This run uses the ASAP7 PDK with modified .lib files. The gates' delay, capacitance and power values were changed, so the results differ from those of the original ASAP7. The other PDK files (.lef, .gds, wire RC) are unchanged.

===== src/rtl/control_sequencer_pkg.sv =====
// Shared types and constants for the control sequencer: FSM states, ISA classes,
// bus IDs, address-mux codes, control-word field positions and a word builder.
package control_sequencer_pkg;

  localparam int WORD_WIDTH = 20;

  typedef enum logic [2:0] {
    ST_FETCH,
    ST_DECODE,
    ST_OPERAND,
    ST_EXEC,
    ST_EXEC2,
    ST_HALTED,
    ST_STEPWAIT
  } state_t;

  typedef enum logic [2:0] {
    CLS_NOP = 3'd0,
    CLS_MOV = 3'd1,
    CLS_LDI = 3'd2,
    CLS_ALU = 3'd3,
    CLS_LD  = 3'd4,
    CLS_ST  = 3'd5,
    CLS_JMP = 3'd6,
    CLS_HLT = 3'd7
  } class_t;

  localparam logic [4:0] ID_IR0 = 5'd0;
  localparam logic [4:0] ID_IR1 = 5'd1;
  localparam logic [4:0] ID_A   = 5'd2;
  localparam logic [4:0] ID_MEM = 5'd4;
  localparam logic [4:0] ID_AR0 = 5'd7;
  localparam logic [4:0] ID_AR1 = 5'd8;
  localparam logic [4:0] ID_PC0 = 5'd9;
  localparam logic [4:0] ID_PC1 = 5'd10;
  localparam logic [4:0] ID_SR  = 5'd17;
  localparam logic [4:0] ID_ALU = 5'd18;

  localparam logic [1:0] AMID_PC = 2'd0;
  localparam logic [1:0] AMID_AR = 2'd1;

  localparam int SID_EN_BIT = 0;
  localparam int MID_EN_BIT = 1;
  localparam int PC_INR_BIT = 2;
  localparam int AMID_LSB   = 3;
  localparam int SID_LSB    = 5;
  localparam int MID_LSB    = 10;
  localparam int ALU_LSB    = 15;

  localparam logic [WORD_WIDTH-1:0] IDLE_WORD = '0;

  function automatic logic [WORD_WIDTH-1:0] make_word(
    input logic       sid_en,
    input logic       mid_en,
    input logic       pc_inr,
    input logic [1:0] amid,
    input logic [4:0] sid,
    input logic [4:0] mid,
    input logic [4:0] alu_op
  );
    logic [WORD_WIDTH-1:0] w;
    w                  = IDLE_WORD;
    w[SID_EN_BIT]      = sid_en;
    w[MID_EN_BIT]      = mid_en;
    w[PC_INR_BIT]      = pc_inr;
    w[AMID_LSB +: 2]   = amid;
    w[SID_LSB +: 5]    = sid;
    w[MID_LSB +: 5]    = mid;
    w[ALU_LSB +: 5]    = alu_op;
    return w;
  endfunction

endpackage


===== src/rtl/control_sequencer.sv =====
// Fetch/decode/execute control FSM driving the datapath control_bus.
// Optional single-step mode is enabled by defining CONTROL_SEQUENCER_STEP_EN.
module control_sequencer
  import control_sequencer_pkg::*;
#(
  parameter int CTRL_WIDTH   = 33,
  parameter int STATUS_WIDTH = 4
) (
  input  logic                    clk,
  input  logic                    reset,
  input  logic                    hlt,
`ifdef CONTROL_SEQUENCER_STEP_EN
  input  logic                    step,
`endif
  input  logic [15:0]             instr_data,
  input  logic [STATUS_WIDTH-1:0] status,
  output logic [CTRL_WIDTH-1:0]   control_bus,
  output logic [3:0]              T,
  output logic                    halted
);

  state_t                  state, next_state;
  logic [WORD_WIDTH-1:0]   word;
  logic [3:0]              t_vec;
  logic                    halted_int;
  class_t                  cls;
  logic [4:0]              f;
  logic [4:0]              ir1_id;
  logic [STATUS_WIDTH-1:0] mask;
  logic                    jmp_taken;
  logic                    unused_bits;

  assign cls         = class_t'(instr_data[7:5]);
  assign f           = instr_data[4:0];
  assign ir1_id      = instr_data[12:8];
  assign mask        = instr_data[STATUS_WIDTH-1:0];
  assign jmp_taken   = (mask == '0) || ((status & mask) != '0);
  assign unused_bits = ^instr_data[15:13];

  // Where an instruction goes after its final cycle.
`ifdef CONTROL_SEQUENCER_STEP_EN
  localparam state_t DONE_STATE = ST_STEPWAIT;
  logic step_q;
  logic step_rise;

  always_ff @(posedge clk or negedge reset) begin
    if (!reset) step_q <= 1'b0;
    else        step_q <= step;
  end

  assign step_rise = step && !step_q;
`else
  localparam state_t DONE_STATE = ST_FETCH;
`endif

  always_ff @(posedge clk or negedge reset) begin
    if (!reset) state <= ST_FETCH;
    else        state <= next_state;
  end

  always_comb begin
    next_state = state;
    word       = IDLE_WORD;
    t_vec      = 4'b0000;
    halted_int = 1'b0;
    case (state)
      ST_FETCH: begin
        t_vec = 4'b0001;
        if (!hlt) begin
          word       = make_word(1'b1, 1'b1, 1'b1, AMID_PC, ID_IR0, ID_MEM, 5'd0);
          next_state = ST_DECODE;
        end
      end
      ST_DECODE: begin
        t_vec = 4'b0010;
        case (cls)
          CLS_NOP:          next_state = DONE_STATE;
          CLS_MOV, CLS_LDI: next_state = ST_OPERAND;
          CLS_HLT:          next_state = ST_HALTED;
          default:          next_state = ST_EXEC;
        endcase
      end
      ST_OPERAND: begin
        t_vec      = 4'b0100;
        word       = make_word(1'b1, 1'b1, 1'b1, AMID_PC, ID_IR1, ID_MEM, 5'd0);
        next_state = ST_EXEC;
      end
      ST_EXEC: begin
        t_vec      = 4'b1000;
        next_state = DONE_STATE;
        case (cls)
          CLS_MOV: word = make_word(1'b1, 1'b1, 1'b0, AMID_PC, f, ir1_id, 5'd0);
          CLS_LDI: word = make_word(1'b1, 1'b1, 1'b0, AMID_PC, f, ID_IR1, 5'd0);
          CLS_ALU: word = make_word(1'b1, 1'b1, 1'b0, AMID_PC, ID_A, ID_ALU, f);
          CLS_LD:  word = make_word(1'b1, 1'b1, 1'b0, AMID_AR, f, ID_MEM, 5'd0);
          CLS_ST:  word = make_word(1'b1, 1'b1, 1'b0, AMID_AR, ID_MEM, f, 5'd0);
          CLS_JMP: begin
            if (jmp_taken) begin
              word       = make_word(1'b1, 1'b1, 1'b0, AMID_PC, ID_PC0, ID_AR0, 5'd0);
              next_state = ST_EXEC2;
            end
          end
          default: word = IDLE_WORD;
        endcase
      end
      ST_EXEC2: begin
        t_vec      = 4'b1000;
        word       = make_word(1'b1, 1'b1, 1'b0, AMID_PC, ID_PC1, ID_AR1, 5'd0);
        next_state = DONE_STATE;
      end
      ST_HALTED: begin
        halted_int = 1'b1;
      end
`ifdef CONTROL_SEQUENCER_STEP_EN
      ST_STEPWAIT: begin
        if (step_rise) next_state = ST_FETCH;
      end
`endif
      default: next_state = ST_FETCH;
    endcase
  end

  // Outputs are forced quiet while reset is held so an abort takes effect immediately.
  assign control_bus = reset ? CTRL_WIDTH'(word) : '0;
  assign T           = reset ? t_vec : 4'b0000;
  assign halted      = reset ? halted_int : 1'b0;

endmodule

===== config.mk =====
export PLATFORM = asap7
export DESIGN_NAME = control_sequencer
export DESIGN_NICKNAME = d
export VERILOG_FILES = /design/src/rtl/control_sequencer_pkg.sv /design/src/rtl/control_sequencer.sv
export SDC_FILE = /design/constraint.sdc
export NUM_CORES = 1
export LEC_CHECK = 0
export BUFFER_PORTS_ARGS = -buffer_cell BUFx4_ASAP7_75t_R
export CAP_MARGIN = 5
export CORE_MARGIN = 1
export CORE_UTILIZATION = 43
export CORNER = TC
export DETAILED_ROUTE_END_ITERATION = 10
export PLACE_DENSITY = 0.85
export RECOVER_POWER = 25
export SYNTH_ARGS = -nofsm -noshare
export SYNTH_HDL_FRONTEND = slang
export SYNTH_SLANG_ARGS = --single-unit
export TC_NLDM_LIB_FILES = /design/modified/asap7sc7p5t_AO_RVT_TT_nldm_211120.lib /design/modified/asap7sc7p5t_INVBUF_RVT_TT_nldm_220122.lib /design/modified/asap7sc7p5t_OA_RVT_TT_nldm_211120.lib /design/modified/asap7sc7p5t_SIMPLE_RVT_TT_nldm_211120.lib /design/modified/asap7sc7p5t_SEQ_RVT_TT_nldm_220123.lib

===== constraint.sdc =====
# times in ps, capacitances in fF
create_clock -name clk -period 430 [get_ports clk]
set_clock_uncertainty 10 [all_clocks]
set_input_delay 86 -clock clk [delete_from_list [all_inputs] [get_ports clk]]
set_output_delay 86 -clock clk [all_outputs]
set_load 0.5 [all_outputs]

===== asap7_excerpts/config.mk =====
# Excerpt of asap7/config.mk
# A value set with ?= is a default, which the design's own settings replace.
export DONT_USE_CELLS          = *x1p*_ASAP7* *xp*_ASAP7*
export DONT_USE_CELLS          += SDF* ICG*
export IO_PLACER_H             ?= M4
export IO_PLACER_V             ?= M5
export MIN_ROUTING_LAYER       ?= M2
export MIN_CLK_ROUTING_LAYER   ?= M4
export MAX_ROUTING_LAYER       ?= M7

===== asap7_excerpts/tech.lef =====
# Excerpt of asap7/lef/asap7_tech_1x_201209.lef
LAYER M2
  TYPE ROUTING ;
  DIRECTION HORIZONTAL ;
  WIDTH 0.018 ;
  PITCH 0.045 0.036 ;
END M2
LAYER M3
  TYPE ROUTING ;
  DIRECTION VERTICAL ;
  PITCH 0.036 ;
  WIDTH 0.018 ;
END M3
LAYER M4
  TYPE ROUTING ;
  DIRECTION HORIZONTAL ;
  PITCH 0.048 ;
  WIDTH 0.024 ;
END M4
LAYER M5
  TYPE ROUTING ;
  DIRECTION VERTICAL ;
  PITCH 0.048 ;
  WIDTH 0.024 ;
END M5
LAYER M6
  TYPE ROUTING ;
  DIRECTION HORIZONTAL ;
  PITCH 0.064 ;
  WIDTH 0.032 ;
END M6
LAYER M7
  TYPE ROUTING ;
  DIRECTION VERTICAL ;
  PITCH 0.064 ;
  WIDTH 0.032 ;
  TYPE ROUTING ;
  DIRECTION VERTICAL ;
END M7
# Excerpt of asap7/lef/asap7sc7p5t_28_R_1x_220121a.lef
SITE asap7sc7p5t
  CLASS CORE ;
  SIZE 0.054 BY 0.270 ;
END asap7sc7p5t

===== asap7_excerpts/setRC.tcl =====
# Excerpt of asap7/setRC.tcl
# Resistance in kohm and capacitance in fF, per um of wire. Final timing uses extracted values instead.
set_layer_rc -layer M2 -resistance 4.62311E-02 -capacitance 1.84542E-01
set_layer_rc -layer M3 -resistance 3.63251E-02 -capacitance 1.53955E-01
set_layer_rc -layer M4 -resistance 2.03083E-02 -capacitance 1.89434E-01
set_layer_rc -layer M5 -resistance 1.93005E-02 -capacitance 1.71593E-01
set_layer_rc -layer M6 -resistance 1.18619E-02 -capacitance 1.76146E-01
set_layer_rc -layer M7 -resistance 1.25311E-02 -capacitance 1.47030E-01
set_wire_rc -signal -resistance 3.23151E-02 -capacitance 1.73323E-01
set_wire_rc -clock -resistance 5.13971E-02 -capacitance 1.44549E-01

===== asap7_excerpts/modified/cells.lib =====
/* modified .lib (not the original values) */
/* Excerpt of the modified library that the flow read. It holds, for a selection of cell families,
   the type with the most instances after synthesis (run 1). It also covers part of the worst setup
   path after layout (run 1). Delay tables are given for some arcs of that path, cut to the rows and
   columns near its slews and loads. Further tables are examples, with their first few index points
   only. All files have the units and conditions of the first. Everything else is left out. */
/* /design/modified/asap7sc7p5t_AO_RVT_TT_nldm_211120.lib (modified) */
library (asap7sc7p5t_AO_RVT_TT_nldm_211120) {
  delay_model : table_lookup;
  capacitive_load_unit (1,ff);
  leakage_power_unit : "1pW";
  time_unit : "1ps";
  voltage_unit : "1V";
  input_threshold_pct_fall : 50;
  input_threshold_pct_rise : 50;
  nom_voltage : 0.7;
  output_threshold_pct_fall : 50;
  output_threshold_pct_rise : 50;
  slew_lower_threshold_pct_fall : 10;
  slew_lower_threshold_pct_rise : 10;
  slew_upper_threshold_pct_fall : 90;
  slew_upper_threshold_pct_rise : 90;
  lu_table_template (delay_template_7x7_x1) {
    variable_1 : input_net_transition;
    variable_2 : total_output_net_capacitance;
  }
  cell (AO21x1_ASAP7_75t_R) {
    area : 0.08748;
    leakage_power () {
      value : 132.253;
    }
    pin (Y) {
      direction : output;
      function : "(A1 * A2) + (B)";
      max_capacitance : 46.08;
      timing () {
        related_pin : "A1";
        timing_sense : positive_unate;
        timing_type : combinational;
        cell_rise (delay_template_7x7_x1) {
          index_1 ("5, 10, 20");
          index_2 ("0.72, 1.44, 2.88");
          values ( \
            "16.6602, 19.9302, 25.8721", \
            "17.7672, 21.0356, 26.9721", \
            "19.8007, 23.0725, 29.0211" \
          );
        }
      }
    }
    pin (A1) {
      direction : input;
      capacitance : 0.489302;
      rise_capacitance : 0.489302;
      fall_capacitance : 0.481782;
    }
    pin (A2) {
      direction : input;
      capacitance : 0.501618;
      rise_capacitance : 0.501618;
      fall_capacitance : 0.501257;
    }
    pin (B) {
      direction : input;
      capacitance : 0.502249;
      rise_capacitance : 0.496769;
      fall_capacitance : 0.502249;
    }
  }
}
/* /design/modified/asap7sc7p5t_INVBUF_RVT_TT_nldm_220122.lib (modified) */
library (asap7sc7p5t_INVBUF_RVT_TT_nldm_211120) {
  lu_table_template (delay_template_7x7_x1) {
    variable_1 : input_net_transition;
    variable_2 : total_output_net_capacitance;
  }
  power_lut_template (power_template_7x7_x1) {
    variable_1 : input_transition_time;
    variable_2 : total_output_net_capacitance;
  }
  cell (BUFx2_ASAP7_75t_R) {
    area : 0.0729;
    leakage_power () {
      value : 136.426;
    }
    pin (Y) {
      direction : output;
      function : "A";
      max_capacitance : 92.16;
      internal_power () {
        related_pin : "A";
        rise_power (power_template_7x7_x1) {
          index_1 ("5, 10");
          index_2 ("1.44, 2.88");
          values ( \
            "0.149462, 0.156609", \
            "0.146327, 0.152881" \
          );
        }
      }
    }
    pin (A) {
      direction : input;
      capacitance : 0.480851;
      rise_capacitance : 0.480851;
      fall_capacitance : 0.480807;
    }
  }
  cell (BUFx4_ASAP7_75t_R) {
    area : 0.10206;
    pin (Y) {
      direction : output;
      function : "A";
      max_capacitance : 184.32;
      timing () {
        related_pin : "A";
        timing_sense : positive_unate;
        timing_type : combinational;
        cell_rise (delay_template_7x7_x1) {
          index_1 ("5, 10, 20");
          index_2 ("2.88, 5.76");
          values ( \
            "29.4608, 34.2035", \
            "31.5069, 36.458", \
            "35.9316, 40.6539" \
          );
        }
      }
    }
    pin (A) {
      direction : input;
      capacitance : 0.484876;
      rise_capacitance : 0.484876;
      fall_capacitance : 0.484735;
    }
  }
  cell (INVx1_ASAP7_75t_R) {
    area : 0.04374;
    leakage_power () {
      value : 94.6438;
    }
    pin (Y) {
      direction : output;
      function : "!A";
      max_capacitance : 46.08;
      timing () {
        related_pin : "A";
        timing_sense : negative_unate;
        timing_type : combinational;
        cell_rise (delay_template_7x7_x1) {
          index_1 ("40, 80");
          index_2 ("2.88, 5.76");
          values ( \
            "24.5654, 34.7669", \
            "33.7044, 47.2581" \
          );
        }
      }
    }
    pin (A) {
      direction : input;
      capacitance : 0.626127;
      rise_capacitance : 0.626127;
      fall_capacitance : 0.625843;
    }
  }
}
/* /design/modified/asap7sc7p5t_OA_RVT_TT_nldm_211120.lib (modified) */
library (asap7sc7p5t_OA_RVT_TT_nldm_211120) {
  lu_table_template (delay_template_7x7_x1) {
    variable_1 : input_net_transition;
    variable_2 : total_output_net_capacitance;
  }
  cell (OA21x2_ASAP7_75t_R) {
    area : 0.10206;
    leakage_power () {
      value : 252.507;
    }
    pin (Y) {
      direction : output;
      function : "(A1 * B) + (A2 * B)";
      max_capacitance : 92.16;
      timing () {
        related_pin : "A1";
        timing_sense : positive_unate;
        timing_type : combinational;
        cell_rise (delay_template_7x7_x1) {
          index_1 ("5, 10, 20");
          index_2 ("1.44, 2.88, 5.76");
          values ( \
            "17.459, 20.5115, 25.8098", \
            "18.7178, 21.7683, 27.06", \
            "21.4578, 24.462, 29.763" \
          );
        }
      }
    }
    pin (A1) {
      direction : input;
      capacitance : 0.582418;
      rise_capacitance : 0.574502;
      fall_capacitance : 0.582418;
    }
    pin (A2) {
      direction : input;
      capacitance : 0.614136;
      rise_capacitance : 0.61312;
      fall_capacitance : 0.614136;
    }
    pin (B) {
      direction : input;
      capacitance : 0.601287;
      rise_capacitance : 0.601287;
      fall_capacitance : 0.593367;
    }
  }
}
/* /design/modified/asap7sc7p5t_SIMPLE_RVT_TT_nldm_211120.lib (modified) */
library (asap7sc7p5t_SIMPLE_RVT_TT_nldm_211120) {
  lu_table_template (delay_template_7x7_x1) {
    variable_1 : input_net_transition;
    variable_2 : total_output_net_capacitance;
  }
  power_lut_template (power_template_7x7_x1) {
    variable_1 : input_transition_time;
    variable_2 : total_output_net_capacitance;
  }
  cell (AND2x2_ASAP7_75t_R) {
    area : 0.08748;
    leakage_power () {
      value : 151.284;
    }
    pin (Y) {
      direction : output;
      function : "(A * B)";
      max_capacitance : 92.16;
      timing () {
        related_pin : "B";
        timing_sense : positive_unate;
        timing_type : combinational;
        cell_rise (delay_template_7x7_x1) {
          index_1 ("20, 40");
          index_2 ("1.44, 2.88, 5.76");
          values ( \
            "21.4402, 24.6253, 30.2226", \
            "25.9752, 29.2382, 34.8999" \
          );
        }
      }
      internal_power () {
        related_pin : "B";
        rise_power (power_template_7x7_x1) {
          index_1 ("5, 10");
          index_2 ("1.44, 2.88");
          values ( \
            "0.147081, 0.15374", \
            "0.144241, 0.150826" \
          );
        }
      }
    }
    pin (A) {
      direction : input;
      capacitance : 0.488159;
      rise_capacitance : 0.488159;
      fall_capacitance : 0.474804;
    }
    pin (B) {
      direction : input;
      capacitance : 0.531585;
      rise_capacitance : 0.531285;
      fall_capacitance : 0.531585;
    }
  }
  cell (AND4x2_ASAP7_75t_R) {
    area : 0.11664;
    pin (Y) {
      direction : output;
      function : "(A * B * C * D)";
      max_capacitance : 92.16;
      timing () {
        related_pin : "A";
        timing_sense : positive_unate;
        timing_type : combinational;
        cell_rise (delay_template_7x7_x1) {
          index_1 ("40, 80");
          index_2 ("2.88, 5.76, 11.52");
          values ( \
            "41.7676, 48.5709, 60.1838", \
            "49.8218, 56.7729, 68.5127" \
          );
        }
      }
    }
    pin (A) {
      direction : input;
      capacitance : 0.600043;
      rise_capacitance : 0.599065;
      fall_capacitance : 0.600043;
    }
    pin (B) {
      direction : input;
      capacitance : 0.556667;
      rise_capacitance : 0.556667;
      fall_capacitance : 0.545624;
    }
    pin (C) {
      direction : input;
      capacitance : 0.55417;
      rise_capacitance : 0.55417;
      fall_capacitance : 0.541798;
    }
    pin (D) {
      direction : input;
      capacitance : 0.571474;
      rise_capacitance : 0.571474;
      fall_capacitance : 0.558659;
    }
  }
  cell (MAJx3_ASAP7_75t_R) {
    area : 0.1458;
    leakage_power () {
      value : 361.789;
    }
    pin (Y) {
      direction : output;
      function : "(A * B) + (A * C) + (B * C)";
      max_capacitance : 92.16;
      timing () {
        related_pin : "A";
        timing_sense : positive_unate;
        timing_type : combinational;
        cell_rise (delay_template_7x7_x1) {
          index_1 ("5, 10, 20");
          index_2 ("1.44, 2.88, 5.76");
          values ( \
            "26.2903, 29.6515, 35.175", \
            "27.9008, 31.2583, 36.7773", \
            "31.4949, 34.8412, 40.3487" \
          );
        }
      }
    }
    pin (A) {
      direction : input;
      capacitance : 0.573137;
      rise_capacitance : 0.573137;
      fall_capacitance : 0.572821;
    }
    pin (B) {
      direction : input;
      capacitance : 1.08367;
      rise_capacitance : 1.07428;
      fall_capacitance : 1.08367;
    }
    pin (C) {
      direction : input;
      capacitance : 0.920191;
      rise_capacitance : 0.920191;
      fall_capacitance : 0.918856;
    }
  }
  cell (NAND2x1_ASAP7_75t_R) {
    area : 0.08748;
    leakage_power () {
      value : 133.204;
    }
    pin (Y) {
      direction : output;
      function : "(!A) + (!B)";
      max_capacitance : 46.08;
      timing () {
        related_pin : "A";
        timing_sense : negative_unate;
        timing_type : combinational;
        cell_rise (delay_template_7x7_x1) {
          index_1 ("5, 10");
          index_2 ("0.72, 1.44");
          values ( \
            "14.3204, 18.411", \
            "16.6876, 20.9125" \
          );
        }
      }
    }
    pin (A) {
      direction : input;
      capacitance : 0.802048;
      rise_capacitance : 0.802048;
      fall_capacitance : 0.772717;
    }
    pin (B) {
      direction : input;
      capacitance : 0.802168;
      rise_capacitance : 0.800963;
      fall_capacitance : 0.802168;
    }
  }
  cell (OR3x1_ASAP7_75t_R) {
    area : 0.08748;
    leakage_power () {
      value : 127.435;
    }
    pin (Y) {
      direction : output;
      function : "(A) + (B) + (C)";
      max_capacitance : 46.08;
      timing () {
        related_pin : "A";
        timing_sense : positive_unate;
        timing_type : combinational;
        cell_rise (delay_template_7x7_x1) {
          index_1 ("5, 10, 20");
          index_2 ("0.72, 1.44");
          values ( \
            "12.6395, 15.5467", \
            "14.2314, 17.1332", \
            "16.9626, 19.8714" \
          );
        }
      }
    }
    pin (A) {
      direction : input;
      capacitance : 0.579679;
      rise_capacitance : 0.579679;
      fall_capacitance : 0.577624;
    }
    pin (B) {
      direction : input;
      capacitance : 0.542001;
      rise_capacitance : 0.530908;
      fall_capacitance : 0.542001;
    }
    pin (C) {
      direction : input;
      capacitance : 0.542281;
      rise_capacitance : 0.530154;
      fall_capacitance : 0.542281;
    }
  }
  cell (TIEHIx1_ASAP7_75t_R) {
    area : 0.04374;
    leakage_power () {
      value : 1.70982;
    }
    pin (H) {
      direction : output;
      function : "1";
    }
  }
  cell (XOR2x2_ASAP7_75t_R) {
    area : 0.16038;
    leakage_power () {
      value : 375.693;
    }
    pin (Y) {
      direction : output;
      function : "(A * !B) + (!A * B)";
      max_capacitance : 92.16;
      timing () {
        related_pin : "A";
        timing_sense : positive_unate;
        timing_type : combinational;
        when : "!B";
        cell_rise (delay_template_7x7_x1) {
          index_1 ("5, 10");
          index_2 ("1.44, 2.88");
          values ( \
            "30.6844, 35.8884", \
            "32.2913, 37.4917" \
          );
        }
      }
    }
    pin (A) {
      direction : input;
      capacitance : 0.727461;
      rise_capacitance : 0.662926;
      fall_capacitance : 0.727461;
    }
    pin (B) {
      direction : input;
      capacitance : 0.767904;
      rise_capacitance : 0.767904;
      fall_capacitance : 0.761826;
    }
  }
}
/* /design/modified/asap7sc7p5t_SEQ_RVT_TT_nldm_220123.lib (modified) */
library (asap7sc7p5t_SEQ_RVT_TT_nldm_220123) {
  lu_table_template (delay_template_7x7) {
    variable_1 : input_net_transition;
    variable_2 : total_output_net_capacitance;
  }
  power_lut_template (passive_power_template_7x1) {
    variable_1 : input_transition_time;
  }
  cell (DFFASRHQNx1_ASAP7_75t_R) {
    area : 0.37908;
    leakage_power () {
      value : 539.598;
    }
    pin (QN) {
      direction : output;
      function : "IQN";
      max_capacitance : 46.08;
      timing () {
        related_pin : "CLK";
        timing_sense : non_unate;
        timing_type : rising_edge;
        cell_fall (delay_template_7x7) {
          index_1 ("5, 10, 20, 40");
          index_2 ("1.44, 2.88");
          values ( \
            "90.6875, 104.857", \
            "93.3783, 107.555", \
            "98.6184, 112.798", \
            "107.456, 121.639" \
          );
        }
      }
    }
    pin (CLK) {
      direction : input;
      capacitance : 0.481415;
      rise_capacitance : 0.481415;
      fall_capacitance : 0.47954;
      internal_power () {
        when : "(!D * !RESETN * !SETN * !QN)";
        rise_power (passive_power_template_7x1) {
          index_1 ("5, 10, 20");
          values ( \
            "0.341778, 0.338058, 0.331812" \
          );
        }
      }
    }
    pin (D) {
      direction : input;
      capacitance : 0.584146;
      rise_capacitance : 0.584146;
      fall_capacitance : 0.581105;
    }
    pin (RESETN) {
      direction : input;
      capacitance : 0.769382;
      rise_capacitance : 0.769382;
      fall_capacitance : 0.766817;
    }
    pin (SETN) {
      direction : input;
      capacitance : 1.12263;
      rise_capacitance : 1.12033;
      fall_capacitance : 1.12263;
    }
    ff (IQN,IQNN) {
      clear : "!SETN";
      clocked_on : "CLK";
      next_state : "!D";
      preset : "!RESETN";
    }
  }
}

# results with the modified .lib
# Word-level counts from Yosys, hierarchy flattened
# Index checks and enable logic that the tools add are counted.
[totals]
ramBits = 0
reg_bits = 3
mem_bits_ro = 0
latch_bits = 0
n_memories = 0
output_inout_bits = 38
[op_classes]
add_sub_neg = 0
div_mod_pow = 0
n_bitwise = 2
n_shift = 0
n_eq_ne = 13
muxes = 14
magnitude_cmp = 0
reduce_logical = 8
multipliers = 0
[ops]
columns = ["cell", "count"]
rows = [
  ["one-hot mux 20 bit (6 select lines)", 1],
  ["one-hot mux 20 bit (4 select lines)", 1],
  ["2-to-1 mux 13 bit", 2],
  ["2-to-1 mux 20 bit", 1],
  ["equality test 3 bit, second input constant", 6],
  ["one-hot mux 4 bit (4 select lines)", 1],
  ["one-hot mux 3 bit (5 select lines)", 1],
  ["equality test 3 x 2 -> 1 bit, second input constant", 4],
  ["2-to-1 mux 3 bit", 3],
  ["one-hot mux 3 bit (3 select lines)", 1],
  ["equality test 3 x 1 -> 1 bit, second input constant", 2],
  ["zero test 3 bit", 2],
  ["bitwise AND 4 bit", 1],
  ["zero test 4 bit", 1],
  ["2-to-1 mux 4 bit", 1],
  ["nonzero test 4 bit", 1],
  ["OR reduction 2 bit", 2],
  ["2-to-1 mux 1 bit", 2],
  ["!= test 2 bit, second input constant", 1],
  ["AND reduction 2 bit", 1],
  ["logical OR 1 bit", 1],
  ["inverter 1 bit", 1],
]

# Depth between registers and ports, before layout
# Gate-level depths: netlist (run 1).
[depth]
ltp_word = 7
ltp_mapped = 6
depth_no_buf = 4

# Least setup slack after synthesis (run 1)
# No wires, ideal clock.
[synth_timing]
path_type = "register to output"
startpoint = "register state[1]"
endpoint = "output port control_bus[1]"
stages_incl_launch_ff = 7
setup_slack_ps = 88.2
t_required_ps = 334.0
t_arrival_ps = 245.8
cell_sequence = "DFFASRHQNx1 -> BUFx3 -> INVx1 -> AND4x2 -> AND4x2 -> OR4x1 -> BUFx2"
[synth_between]
elab_chain_len = 3
word_cells_on_any_way = 6
cone_classes = "eq/ne: 3; mux: 2; reduce/logical: 1"
[synth_lines]
columns = ["item", "line_no", "source"]
rows = [
  ["start, declared", "control_sequencer.sv:22", "state_t state, next_state;"],
  ["start signal, assigned", "control_sequencer.sv:58", "else state <= next_state;"],
  ["equality test 3 bit, or another cell as far along", "control_sequencer.sv:66", "case (state)"],
  ["one-hot mux 20 bit (4 select lines) *", "control_sequencer.sv:66", ""],
  ["2-to-1 mux 20 bit *", "control_sequencer.sv:124", "assign control_bus = reset ? CTRL_WIDTH'(word) : '0;"],
  ["end, declared", "control_sequencer.sv:17", "output logic [CTRL_WIDTH-1:0] control_bus,"],
]
# Mark *: on every way between the ends. The rest lies on a longest branch, timed or not.

# Final worst setup path (run 1)
[layout_timing]
startpoint = "register state[0]"
endpoint = "output port control_bus[19]"
# Same word-level chain as after synthesis.

# The excerpt's cells in the synthesized netlist (run 1)
[synth_cell_usage]
columns = ["lib_cell", "count", "total_area_um2"]
rows = [
  ["BUFx2", 16, 1.166],
  ["AND2x2", 14, 1.225],
  ["AO21x1", 9, 0.787],
  ["INVx1", 6, 0.262],
  ["OA21x2", 4, 0.408],
  ["OR3x1", 4, 0.350],
  ["DFFASRHQNx1", 3, 1.137],
  ["AND4x2", 2, 0.233],
  ["NAND2x1", 2, 0.175],
  ["XOR2x2", 1, 0.160],
  ["MAJx3", 1, 0.146],
  ["TIEHIx1", 1, 0.044],
  ["types not in the excerpt (17)", 44, 5.030],
  ["total", 107, 11.125],
]

# Slew, load and delay along the final worst setup path (run 1)
# With extracted wires. A load is pins plus wire; the timer also models wire resistance, so a delay can differ from the table's value at that load.
[layout_launch]
path_type = "register to output"
launch_clock_arrival_ps = 42.1
[layout_path_arcs]
columns = ["lib_cell", "pins", "edges", "input_wire_delay_ps", "input_transition_ps", "fanout", "output_load_fF", "arc_delay_ps"]
rows = [
  ["DFFASRHQNx1", "CLK to QN", "rise to fall", 0.0, 11.2, 4, 2.81, 107.4],
  ["INVx1", "A to Y", "fall to rise", 0.2, 59.1, 7, 4.83, 36.8],
  ["AND4x2", "A to Y", "rise to rise", 0.1, 48.7, 10, 6.85, 52.3],
  ["AND3x1", "B to Y", "rise to rise", 0.5, 38.0, 5, 3.25, 37.0],
  ["AND2x2", "B to Y", "rise to rise", 0.3, 31.6, 1, 0.58, 22.2],
  ["BUFx4", "A to Y", "rise to rise", 0.0, 7.7, 1, 0.69, 26.9],
]
[layout_path_end]
t_arrival_ps = 325.8
t_required_ps = 334.0
setup_slack_ps = 8.2

# results with the modified .lib
==> flow_summary.yaml, run 1 <==
run_status:
  status: "completed"
clocking:
  cts-root-buf: "BUFx2"
  htree_num_levels: 1
  cts.path.max_buffers: 2
  cts.sinks: 3
  numCtsBuffers: 3
  clk_pin_slew_ps: 12
  clock_latency_ps: 43
  cts_tree: "done"
global_route:
  grt_pass1_wl_um: 458
  grt_overflow: 0
  grt_pass1_vias: 1100
  grt_max_degree: 18
  grt.total_usage_pct: 7.01
final_layout:
  final_nets: 174
  layout.cells.non_filler: 186
  drive_gt1_share_pct: 53.3
  nFillCells: 160
  n_antenna_cell: 0
  design_area_um2: 15.9
  top_register: "state"
  syn2layout_area_growth_pct: 42.7
  largest_reg_flops: 3
  reg_top3: "state (3)"
  final_util_pct: 65.1
critical_path:
  startpoint: "state[0]"
  setup.worst_path.start_class: "flop"
  ff2ff_path_depth: 3
  crit_type: "flop to primary output"
  cp.required_ps: 334
  cp.arrival_ps: 326
  rr_startpoint: "state[0]"
  endpoint: "control_bus[19]"
  path_max_fanout: 10
  r2r_setup_slack_ps: 196
  end_kind: "primary output"
  rr_endpoint: "state[2]"
floorplanning:
  core_area_um2: 24.4
  die_height_um: 7.09
  dieArea_um2: 50.2
  row_count: 18
  die-width_um: 7.09
  io-pin-count: 61
  initial_core_util_pct: 45.6
synthesis:
  synth.avg_cell_area_um2: 0.104
  ys_types: 29
  async_flop_share_pct: 100
  synth_top_area_cell: "AND2x2"
  synthCells: 107
  synth.most_common_cell: "BUFx2"
  synthTopCellsByCount: "BUFx2 (16), AND2x2 (14), AND3x1 (11), AO21x1 (9), AO32x1 (7)"
  synth.top_cells.by_area: "AND2x2 (11%), BUFx2 (10%), DFFASRHQNx1 (10%), AND3x1 (8.7%), AO32x1 (7.3%)"
  synth-seq-cells: 3
  synth.top_cell.area_share_pct: 11.0
  yosysWarningCount: 1
  synth_area_um2: 11.1
  ys_seq_area_share_pct: 10.2
  synth_top_flop_cell: "DFFASRHQNx1"
timing:
  worst_slew_pin_slew_ps: 91.2
  timing.final.crit_share_pct: 98.1
  relSlewSlack_pct: 71.5
  slew_violations: 0
  fin_ws_ps: 8.23
  fmax_mhz: 2370
  final-setup-viol-count: 0
  final.setup.tns_ps: 0
  timing.hold.ws_ps: 22.0
  fin_crit_ps: 422
  final_hold_viol_count: 0
power_and_ir_drop:
  ir_drop_v: 0.00397
  power.density_mw_per_mm2: 6270
  leakage_nw: 17.3
  fin_total_pwr_mw: 0.0996
place:
  numPortBuffers: 43
  place.gp.congestion: 0.475
  place_ws_ps: 52.8
  place_inst: 180
  hpwl_um: 244
  postPlaceCellArea_um2: 15.4
detailed_routing:
  ant_nets: 0
  drc: 0
  wl_per_cell_um: 1.62
  first_pass_iters: 2
  drt_wl_total_um: 301
  vias_per_cell: 6.24
  drt_iter0_markers: 19
  vias: 1160
min_path:
  hold_class: "input port to asynchronous set/reset pin"
flow_run:
  cap_viol_max_count: 0
## timing repair
item                       4_1_cts  5_1_grt
gates resized for setup          0        0
setup buffers                    0        2
hold buffers                     0        0
setup endpoints to repair        0        1
hold endpoints to repair         0        0
## worst min-delay path by stage
stage,start,end,slack [ps]
3_3_place_gp,reset,state[1],69
2_1_floorplan,reset,state[0],43
3_5_place_dp,reset,state[1],69
4_1_cts,reset,state[1],21
5_1_grt,reset,state[1],20
6_report,reset,state[1],22
## layer usage
metal  global-route usage [%]  wire length [um]
M7                          0                 0
M6                          0                 0
M5                       3.67                25
M4                       2.75                35
M3                       13.6               144
M2                       14.3                96
## cells in the final DEF (no fill, tap or decap), drive strengths merged
cell       netlist  final
BUF             22     50
AND2            15     15
TIELO            1     14
AND3            11     11
AO21             9      9
AO32             7      7
AND4             7      7
INV              6      6
OR3              4      4
OA21             4      4
DFFASRHQN        3      3
TIEHI            1      3
NAND2            2      2
AOI22            2      2
OR4              2      2
OR2              2      2
OA211            2      2
NAND3            2      2
MAJ              2      2
OA31             1      1
XOR2             1      1
OAI21            1      1
## power breakdown
group	total (mW)	switching [mW]	internal [mW]	leakage, nW
clock	0.0119	0.00402	0.00792	0.273
sequential	0.0193	0.00336	0.0159	0.923
combinational	0.0684	0.0302	0.0382	16.2
## critical path: stages (launching register included)
cell and delay, ps:
DFFASRHQNx1 107, INVx1 37, AND4x2 52, AND3x1 37, AND2x2 22, BUFx4 27
## cells by family after synthesis
family / count (synthesis) / share of synthesized area [%]
flops: 3 / 10.2
simple gates: 45 / 39.8
other cells: 2 / 0.786
fa+ha+maj: 2 / 2.49
buf+inv: 28 / 19.4
xor+xnor: 1 / 1.44
compound gates: 26 / 25.8
## cell type report
| cell class | instances | area, um^2 | area share (%) |
|---|---|---|---|
| tie cells | 17 | 0.744 | 4.68 |
| inverters | 6 | 0.262 | 1.65 |
| clock buffers | 4 | 0.292 | 1.84 |
| multi-input cells | 74 | 7.74 | 48.8 |
| flip-flops and latches | 3 | 1.14 | 7.16 |
| repair buffers | 46 | 4.65 | 29.3 |
| well taps | 36 | 1.05 | 6.61 |
(Power assumes the default switching activity.)
==> run 2: changes to the inputs <==
- CELL_PAD_IN_SITES_DETAIL_PLACEMENT: unset -> 1
- CELL_PAD_IN_SITES_GLOBAL_PLACEMENT: unset -> 1
- CORE_UTILIZATION: 43 -> 29
- PLACE_DENSITY: 0.85 -> 0.84
# results with the modified .lib
==> flow_summary.yaml, run 2 (synthesized netlist as in run 1, its figures left out) <==
run_status:
  status: "completed"
timing:
  slew_violations: 0
  rsz0062_at_grt: "no"
  final.setup.tns_ps: 0
  fin_crit_ps: 416
  relSlewSlack_pct: 71.0
  worst_slew_pin_slew_ps: 92.8
  fmax_mhz: 2400
  final-setup-viol-count: 0
  timing.final.crit_share_pct: 96.8
  final_hold_viol_count: 0
critical_path:
  startpoint: "state[0]"
  crit_type: "flop to primary output"
  critPathMaxStageDelay_ps: 102
  end_kind: "primary output"
  rr_endpoint: "state[0]"
  ff2ff_path_depth: 3
  cp_cell_sequence: "INVx1 > AND4x2 > AND3x1 > AND2x2 > BUFx4"
  cp.arrival_ps: 320
  r2r_setup_slack_ps: 195
  cp_slowest_cell: "DFFASRHQNx1"
  setup.worst_path.start_class: "flop"
  rr_startpoint: "state[2]"
  path_max_fanout: 10
  cp.required_ps: 334
  worst-path-buf-inv: 2
  critical_path.top_delay_family: "simple AND/OR/NAND/NOR gates"
place:
  numPortBuffers: 43
  place.gp.congestion: 0.459
  hpwl_um: 261
clocking:
  cts-root-buf: "BUFx2"
  cts.sinks: 3
  numCtsBuffers: 3
  cts.path.max_buffers: 2
  postCtsSetupBuffers: 0
  clk_pin_slew_ps: 13
  clock_latency_ps: 43
  htree_num_levels: 1
  cts_tree: "done"
  postCtsResizedCells: 0
  cts.hold.buffers_added: 0
global_route:
  gr-usage-m4_pct: 2.03
  grt_overflow: 0
  grt_max_degree: 18
  use_m3_pct: 11.2
  busiest_layer: "M2"
  grt_pass1_wl_um: 510
  grt_use_m2_pct: 12.2
  grt.total_usage_pct: 5.89
  grt_pass1_vias: 1148
floorplanning:
  io-pin-count: 61
  die-width_um: 8.19
  row_count: 22
  core_area_um2: 36.6
  dieArea_um2: 67.1
  die_height_um: 8.19
  initial_core_util_pct: 30.4
detailed_routing:
  vias_per_cell: 5.89
  drc: 0
  drt_wl_total_um: 317
  drt_iter0_markers: 26
  wl_per_cell_um: 1.63
  first_pass_iters: 2
  vias: 1143
  ant_nets: 0
final_layout:
  syn2layout_area_growth_pct: 44.6
  final_cell_mix: "BUFx4 (42), AND2x2 (14), TIELOx1 (14), AND3x1 (11), AO21x1 (9)"
  final_common_cell: "BUFx4"
  nFillCells: 279
  top_register: "state"
  final_util_pct: 44.0
  reg_top3: "state (3)"
  drive_gt1_share_pct: 53.3
  largest_reg_flops: 3
  final_nets: 174
  n_antenna_cell: 0
min_path:
  hold_class: "input port to asynchronous set/reset pin"
power_and_ir_drop:
  leakage_nw: 17.3
  power.density_mw_per_mm2: 6200
  ir_drop_v: 0.00178
flow_run:
  cap_viol_max_count: 0
## run 2: report_power, final
group          switching, mW  leakage [nW]  internal [mW]
logic                 0.0300          16.1         0.0381
clock network        0.00461         0.273        0.00794
registers            0.00311         0.923         0.0159
total                 0.0377          17.3         0.0620
## run 2: through the flow
| step | area [um^2] | instances | total power, mW | worst slack [ps] | hold WS [ps] |
|---|---|---|---|---|---|
| CTS | 15.9 | 192 | 0.0964 | 7.96 | 19.2 |
| global route | 16.1 | 194 | 0.105 | 2.86 | 18.3 |
| global placement | 15.6 | 188 | 0.0825 | 55.1 | 69.1 |
| floorplan | 11.8 | 122 | 0.0642 | 88.2 | 43.0 |
| detailed placement | 15.6 | 188 | 0.0836 | 53.6 | 69.4 |
| finish | 16.1 | 194 | 0.0997 | 14.0 | 20.7 |
## run 2: area by class of cell
type,instances,area [um^2],share of cell area (%)
multi-input combinational,74,7.74,48.1
timing repair buffer,46,4.62,28.7
tap,44,1.28,7.98
sequential,3,1.14,7.07
tie,17,0.744,4.62
clock buffer,4,0.292,1.81
inverter,6,0.262,1.63
## run 2: how the worst max path moves through the flow
stage	end	cells past startpoint	slack, ps
6_report	control_bus[15]	5	14
5_1_grt	control_bus[15]	5	3
4_1_cts	control_bus[15]	5	8
3_5_place_dp	control_bus[1]	6	54
3_3_place_gp	control_bus[0]	6	55
2_1_floorplan	control_bus[1]	6	88
## run 2: metal layers
metal	wire (um)	vias up
M3	148	87
M6	0	0
M7	0	-
M5	30	0
M2	103	579
M1	-	441
M4	34	36
